File: config.mk
export PLATFORM = ihp-sg13g2
export DESIGN_NAME = hazard_unit
export DESIGN_NICKNAME = d
export VERILOG_FILES = /design/src/rtl/cpu_types_pkg.sv /design/src/rtl/perf_counter.sv /design/src/rtl/hazard_unit.sv
export SDC_FILE = /design/constraint.sdc
export NUM_CORES = 1
export LEC_CHECK = 0
export ABC_CLOCK_PERIOD_IN_PS = 2100
export BUFFER_PORTS_ARGS = -buffer_cell sg13g2_buf_4
export CORE_AREA = 20 20 192 195
export CTS_CLUSTER_SIZE = 7
export DETAILED_ROUTE_END_ITERATION = 7
export DIE_AREA = 0 0 212 215
export GPL_TIMING_DRIVEN = 0
export PLACE_DENSITY = 0.64
export SLEW_MARGIN = 20
export SYNTH_ARGS = -nofsm -noshare
export SYNTH_HDL_FRONTEND = slang
export SYNTH_SLANG_ARGS = --single-unit
export TNS_END_PERCENT = 30
File: constraint.sdc
create_clock -name CLK -period 2.1 [get_ports CLK]
set_input_delay 0.105 -clock CLK [delete_from_list [all_inputs] [get_ports CLK]]
set_output_delay 0.105 -clock CLK [all_outputs]
set_load 0.01 [all_outputs]
File: src/rtl/cpu_types_pkg.sv
// rtl/cpu_types_pkg.sv - shared core types: register index, data word, hazard FSM state
package cpu_types_pkg;

    typedef logic [4:0]  regbits_t;
    typedef logic [31:0] word_t;

    typedef enum logic [1:0] {
        RUN     = 2'd0,
        LDSTALL = 2'd1,
        DWAIT   = 2'd2,
        HALTED  = 2'd3
    } hzstate_t;

endpackage

File: src/rtl/perf_counter.sv
// rtl/perf_counter.sv - 32-bit wrapping event counter with synchronous clear
module perf_counter
    import cpu_types_pkg::*;
(
    input  logic  clk,
    input  logic  clr,
    input  logic  inc,
    output word_t count
);

    always_ff @(posedge clk) begin
        if (clr) begin
            count <= '0;
        end else if (inc) begin
            count <= count + 32'd1;
        end
    end

endmodule

File: src/rtl/hazard_unit.sv
// rtl/hazard_unit.sv - pipeline stall/flush controller with memory-wait FSM and perf counters
module hazard_unit
    import cpu_types_pkg::*;
(
    input  logic        CLK,
    input  logic        RST,
    input  logic [4:0]  rs_de,
    input  logic [4:0]  rt_de,
    input  logic        usesRt_de,
    input  logic        isJr_de,
    input  logic        jump_de,
    input  logic        regWr_ex,
    input  logic        memRead_ex,
    input  logic [4:0]  regDst_ex,
    input  logic        branchTaken_ex,
    input  logic        dREN_me,
    input  logic        dWEN_me,
    input  logic        ihit,
    input  logic        dhit,
    input  logic        halt_wb,
    output logic        en_fe,
    output logic        en_de,
    output logic        en_ex,
    output logic        en_me,
    output logic        flush_de,
    output logic        flush_ex,
    output logic        halted,
    output logic [31:0] stallCnt,
    output logic [31:0] bubbleCnt,
    output logic [31:0] flushCnt
);

    hzstate_t state;
    hzstate_t state_nx;
    logic     pendFlush;
    logic     pend_nx;
    logic     flush_evt;
    logic     load_dst;
    logic     lu;
    logic     jr_lu;
    logic     dmiss;
    logic     stall_inc;

    // A load into $0 never produces a value anyone can wait on.
    assign load_dst = memRead_ex && regWr_ex && (regDst_ex != 5'd0);
    assign lu       = load_dst && ((rs_de == regDst_ex) ||
                                   (usesRt_de && (rt_de == regDst_ex)));
    assign jr_lu    = isJr_de && load_dst && (rs_de == regDst_ex);
    assign dmiss    = (dREN_me || dWEN_me) && !dhit;

    always_comb begin
        en_fe     = 1'b1;
        en_de     = 1'b1;
        en_ex     = 1'b1;
        en_me     = 1'b1;
        flush_de  = 1'b0;
        flush_ex  = 1'b0;
        flush_evt = 1'b0;
        state_nx  = RUN;
        pend_nx   = pendFlush;
        if (RST) begin
            pend_nx = 1'b0;
        end else if (state == HALTED || halt_wb) begin
            {en_fe, en_de, en_ex, en_me} = 4'b0000;
            state_nx = HALTED;
        end else if (dmiss) begin
            // Freezing EX also re-presents any taken branch once dhit arrives.
            {en_fe, en_de, en_ex, en_me} = 4'b0000;
            state_nx = DWAIT;
        end else if (branchTaken_ex) begin
            flush_de  = 1'b1;
            flush_ex  = 1'b1;
            flush_evt = 1'b1;
            en_fe     = ihit;
            pend_nx   = !ihit;
        end else if (pendFlush && ihit) begin
            flush_de = 1'b1;
            pend_nx  = 1'b0;
        end else if ((lu || jr_lu) && state != LDSTALL) begin
            en_fe    = 1'b0;
            en_de    = 1'b0;
            flush_ex = 1'b1;
            state_nx = LDSTALL;
        end else if (jump_de && ihit) begin
            flush_de  = 1'b1;
            flush_evt = 1'b1;
        end else if (!ihit) begin
            // A jump seen during a fetch miss waits in decode and flushes later.
            en_fe    = 1'b0;
            en_de    = 1'b0;
            flush_ex = 1'b1;
        end
    end

    always_ff @(posedge CLK) begin
        if (RST) begin
            state     <= RUN;
            pendFlush <= 1'b0;
        end else begin
            state     <= state_nx;
            pendFlush <= pend_nx;
        end
    end

    assign halted    = (state == HALTED) && !RST;
    assign stall_inc = !RST && (state != HALTED) && !(en_fe && en_de && en_ex && en_me);

    perf_counter u_stall_cnt (
        .clk   (CLK),
        .clr   (RST),
        .inc   (stall_inc),
        .count (stallCnt)
    );

    perf_counter u_bubble_cnt (
        .clk   (CLK),
        .clr   (RST),
        .inc   (flush_ex),
        .count (bubbleCnt)
    );

    perf_counter u_flush_cnt (
        .clk   (CLK),
        .clr   (RST),
        .inc   (flush_evt),
        .count (flushCnt)
    );

endmodule

==> results of run 1 <==
worst max-delay path, cell delays in order, from the launching register on:
cell and delay, ns:
dfrbpq_1 0.20, a221oi_1 0.16, buf_2 0.14, nand4_1 0.12, o21ai_1 0.22, buf_8 0.14, buf_1 0.17, buf_8 0.12
buf_1 0.17, nand4_1 0.17, xor2_1 0.13, nor2_1 0.05
layer usage:
layer   up-vias  routed length, um
Metal3       52               9550
Metal2     2070              11700
Metal5        -                  0
Metal4        0                235
Metal1     2651                  -
cell type report:
cell class	count	area [um2]	share of cell area (%)
Tie cell	99	719	5.22
Sequential cell	99	4850	35.2
Clock inverter	13	70.8	0.514
Timing Repair Buffer	154	2050	14.9
Buffer	43	541	3.93
Multi-Input combinational cell	449	4610	33.5
Clock buffer	17	749	5.44
Inverter	32	174	1.27
cell families after synthesis:
| family | after synthesis |
|---|---|
| and+or+nand+nor | 286 |
| DFF | 99 |
| AOI/OAI and AO/OA | 94 |
| buffers and inverters | 75 |
| xor gates and xnor gates | 65 |
| muxes | 4 |
| other | 1 |
cell usage in the layout (no fill, tap or decap), drive strengths merged, types with 7 or more instances in the layout:
master  count
a21oi      44
o21ai      46
dfrbpq     99
or2         7
nand3      23
nor2       83
inv        45
nand4      23
xor2       24
nand2      37
nor4       15
nor2b       8
nor3       20
xnor2      41
buf       213
tiehi      99
or3        36
and2       18
power groups by stage:
stage / sequential (mW) / clock (mW) / combinational, mW
after floorplan: 2.60 / 0 / 0.100
after global placement: 2.60 / 0 / 0.180
after detailed placement: 2.60 / 0 / 0.189
after CTS: 2.57 / 1.79 / 0.191
after global routing: 2.57 / 1.87 / 0.212
final: 2.57 / 1.74 / 0.188
flip-flops by register name, indices dropped and copies added, names as in the netlist:
register,cells
pendFlush,1
u_flush_cnt.count,32
state,2
u_stall_cnt.count,32
u_bubble_cnt.count,32
worst max path at each step:
stage | from | slack [ns] | end | depth (start not counted)
floorplan | u_flush_cnt.count[2]$_SDFFE_PP0P_ | 0.59 | u_flush_cnt.count[31]$_SDFFE_PP0P_ | 10
global placement | regDst_ex[1] | 0.33 | u_stall_cnt.count[28]$_SDFFE_PP0P_ | 11
detailed placement | regDst_ex[1] | 0.07 | u_bubble_cnt.count[12]$_SDFFE_PP0P_ | 13
finish | state[1]$_SDFF_PP0_ | 0.19 | u_bubble_cnt.count[25]$_SDFFE_PP0P_ | 11
global route | state[1]$_SDFF_PP0_ | 0.05 | u_bubble_cnt.count[12]$_SDFFE_PP0P_ | 11
CTS | state[1]$_SDFF_PP0_ | 0.18 | u_bubble_cnt.count[12]$_SDFFE_PP0P_ | 11
what timing repair did:
| action | CTS | global route |
|---|---|---|
| resized for setup | 0 | 0 |
| hold endpoints to repair | 1 | 0 |
| hold buffers | 1 | 0 |
| setup endpoints to repair | 0 | 0 |
==> results.cfg, run 1 <==
[run_status]
outcome = finished with violations
violations = max-fanout violations

[floorplan]
die_w_um = 212
die_y_um = 215
io-pin-count = 131
num_tap_cells = 0
initial_core_util_pct = 34.8
coreArea_um2 = 29200
die_area_um2 = 45600
fp-row-count = 45

[sta]
fin_crit_ns = 1.91
rsz0062_at_grt = false
hold_slack_ns = 0.0229
fin_crit_sh_pct = 90.9
setup_violations = 0
setup_ws_ns = 0.191
fanout_violations = 1
tightestPinTransition_ns = 0.507
final-hold-violation-count = 0
max_slew_margin_pct = 79.8
finalSetupTns_ns = 0
fmax_mhz = 524
skew_ns = 0.0101
slew_viol_final = 0

[setup_path]
worstPathRequired_ns = 2.28
r2r_start = state[1]$_SDFF_PP0_
r2r_end = u_bubble_cnt.count[25]$_SDFFE_PP0P_
path_class = register to register
arrival_ns = 2.09
rr_worst_depth = 11
critPathMaxFanout = 8
endpoint_kind = register
r2r_setup_slack_ns = 0.19
startpoint_type = register

[routing]
wirelength_mm = 21.5
first_pass_iters = 5
ant_nets = 0
num_vias = 4773
wire_per_inst_um = 23.7
via_per_inst = 5.27
drcViolationCount = 0
drtIter0Drc = 169

[place]
place_congestion = 0.516
pre_cts_slack_ns = 0.0701
hpwl_mm = 17.2
dp.cells = 875
placed_cell_area_um2 = 12900
numPortBuffers = 127

[finish]
final_core_util_pct = 47.1
diodes = 0
fillCellCount = 1769
area_growth_syn_to_layout_pct = 35.2
layout-drive-gt1-share_pct = 20.3
fin_nets = 923
fin_area_um2 = 13800
instances_no_fill = 906

[synthesis]
synth.yosys.seq_area_share_pct = 47.6
synthXorXnorAreaFrac_pct = 9.26
synth_comb_area_leader = simple AND/OR/NAND/NOR gates
synth_compound_area_share_pct = 8.76
synth_area_um2 = 10200
synth_area_per_cell_um2 = 16.3
synth.largest_area_cell = dfrbpq_1
yosysWarnings = 1
ys_top_cells_by_count = dfrbpq_1, nor2_1, o21ai_1
synth_flop_cell = dfrbpq_1
synth-simple-area-share_pct = 26.5
synth.area.top_cells = dfrbpq_1, nor2_1, xnor2_1
muxShareOfSynthArea_pct = 0.713
yosysUniqueCellTypes = 33
yosysMostFrequentCell = dfrbpq_1
synth_top_area_share_pct = 47.6
syn_inst = 624
synth_seq_cells = 99

[pwr]
combPwrFrac_pct = 4.2
p_seq_share_pct = 57.1
p_int_mw = 3.81
leakage_nw = 1050
peakVddDrop_v = 0.00735
power_switching_mw = 0.699
total_power_mw = 4.51
swShare_pct = 15.5
p_clk_share_pct = 38.7
p_per_area_nw_per_um2 = 328

[grt]
antenna_found_initial = 0
metal4_usage_pct = 0
top_usage_layer = Metal2
grt_overflow = 0
grt_pass1_vias = 4982
global_route.usage.metal3_pct = 10.4
track_usage_pct = 6.50
grtUsagemetal2_pct = 16.3
grt_pass1_wl_mm = 33.4
grt_max_degree = 17

[run]
drv_cap = 0

[clock_tree]
clk_path_buf_depth = 2
cts_setup_buffers = 0
htree_num_levels = 4
clock_sinks = 99
cts-root-buf = buf_8
cts_buffers = 17
insertion_delay_ns = 0.31
path_clk_slew_ns = 0.03
cts_tree = done

[min_path]
holdCritStartpoint = halt_wb
hold_end = state[0]$_SDFF_PP0_
hold_class = input pin to register
hold_depth = 3
Power figures use the tool's default switching activity.
==> run 2, diff against run 1 <==
--- a/config.mk
+++ b/config.mk
@@ -13,6 +13,7 @@
 export DIE_AREA = 0 0 212 215
 export GPL_TIMING_DRIVEN = 0
 export PLACE_DENSITY = 0.64
+export RECOVER_POWER = 25
 export SLEW_MARGIN = 20
 export SYNTH_ARGS = -nofsm -noshare
 export SYNTH_HDL_FRONTEND = slang
==> results.cfg, run 2 (same netlist as run 1, synthesis figures left out) <==
[sta]
setup_violations = 0
setup_ws_ns = 0.187
fanout_violations = 1
final-hold-violation-count = 0
hold_slack_ns = 0.0227
fin_crit_sh_pct = 91.1
tightestPinTransition_ns = 0.514
fmax_mhz = 523
fin_crit_ns = 1.91
skew_ns = 0.00891
finalSetupTns_ns = 0
max_slew_margin_pct = 79.5
rsz0062_at_grt = false
slew_viol_final = 0

[finish]
fin_nets = 923
final_core_util_pct = 46.5
instances_no_fill = 906
fillCellCount = 1784
layout-drive-gt1-share_pct = 14.9
multi_input_area_um2 = 4610
diodes = 0
area_growth_syn_to_layout_pct = 33.4
regArea_um2 = 4850
fin_area_um2 = 13600
reg.largest.list = u_bubble_cnt.count (32), u_flush_cnt.count (32), u_stall_cnt.count (32)
final_cell_mix = dfrbpq_1, tiehi, buf_4

[setup_path]
endpoint_kind = register
startpoint_type = register
critPathMaxFanout = 8
arrival_ns = 2.09
worstPathRequired_ns = 2.28
path_class = register to register
path_cells = a221oi_1 > buf_2 > nand4_1 > o21ai_1 > buf_8 > buf_1 > buf_8 > buf_1 > nand4_1 > xor2_1 > nor2_1
slowest_delay_ns = 0.22
cp_slowest_cell = o21ai_1

[clock_tree]
path_clk_slew_ns = 0.03
clock_sinks = 99
cts-root-buf = buf_8
insertion_delay_ns = 0.30
clk_path_buf_depth = 2
ctsResizeCount = 0
htree_num_levels = 4
cts_tree = done
cts_buffers = 17

[routing]
wire_per_inst_um = 23.9
drtIter0Drc = 194
first_pass_iters = 5
num_vias = 4780
ant_nets = 0
via_per_inst = 5.28
wirelength_mm = 21.6
drcViolationCount = 0

[grt]
grt_pass1_vias = 4982
grt_max_degree = 17
track_usage_pct = 6.50
antenna_found_initial = 0
grt_overflow = 0
grt_pass1_wl_mm = 33.4

[floorplan]
io-pin-count = 131
coreArea_um2 = 29200
initial_core_util_pct = 34.8
die_w_um = 212
die_area_um2 = 45600
fp-row-count = 45
num_tap_cells = 0
die_y_um = 215

[pwr]
p_per_area_nw_per_um2 = 332
leakage_nw = 1050
total_power_mw = 4.51
peakVddDrop_v = 0.00735

[run_status]
violations = max-fanout violations
outcome = finished with violations

[run]
drv_cap = 0

[place]
place_congestion = 0.516
placed_cell_area_um2 = 12900
hpwl_mm = 17.2
dp.cells = 875
pre_cts_slack_ns = 0.0701
numPortBuffers = 127

[min_path]
hold_class = input pin to register
[run 2: metal layers]
metal,track usage (%),vias up,routed length (um)
Metal2,16.3,2078,11700
Metal5,0,-,0
Metal3,10.4,52,9600
Metal1,-,2650,-
Metal4,0,0,321
[run 2: final cells by class]
class | instances | area share [%]
clock inverters | 13 | 0.521
plain buffers | 43 | 3.98
tie cells | 99 | 5.29
flip-flops and latches | 99 | 35.7
clock buffers | 17 | 5.52
multi-input cells | 449 | 34.0
inverters | 32 | 1.28
repair buffers | 154 | 13.7
[run 2: what timing repair did]
action                    CTS  global route
hold endpoints to repair    1             0
setup buffers               0             0
hold buffers                1             0
[run 2: path summary, 6_finish.rpt]
kind	startpoint	to	slack, ns	cells after the start
max	state[1]$_SDFF_PP0_	u_bubble_cnt.count[25]$_SDFFE_PP0P_	0.19	11
min	halt_wb	state[0]$_SDFF_PP0_	0.02	3
max reg2reg	state[1]$_SDFF_PP0_	u_bubble_cnt.count[25]$_SDFFE_PP0P_	0.19	11
min reg2reg	u_stall_cnt.count[12]$_SDFFE_PP0P_	u_stall_cnt.count[12]$_SDFFE_PP0P_	0.32	2
[run 2: where the power goes]
part,internal [mW],switching (mW)
clock network,1.16,0.588
registers,2.57,0.00774
logic,0.0792,0.107
[run 2: worst max-delay path, delay by kind of cell (launching register included)]
kind,cells,cell delay [ns]
buffers and inverters,5,0.75
AO/OA/AOI/OAI,2,0.38
AND/OR/NAND/NOR,3,0.34
flip-flops,1,0.20
XOR/XNOR,1,0.13
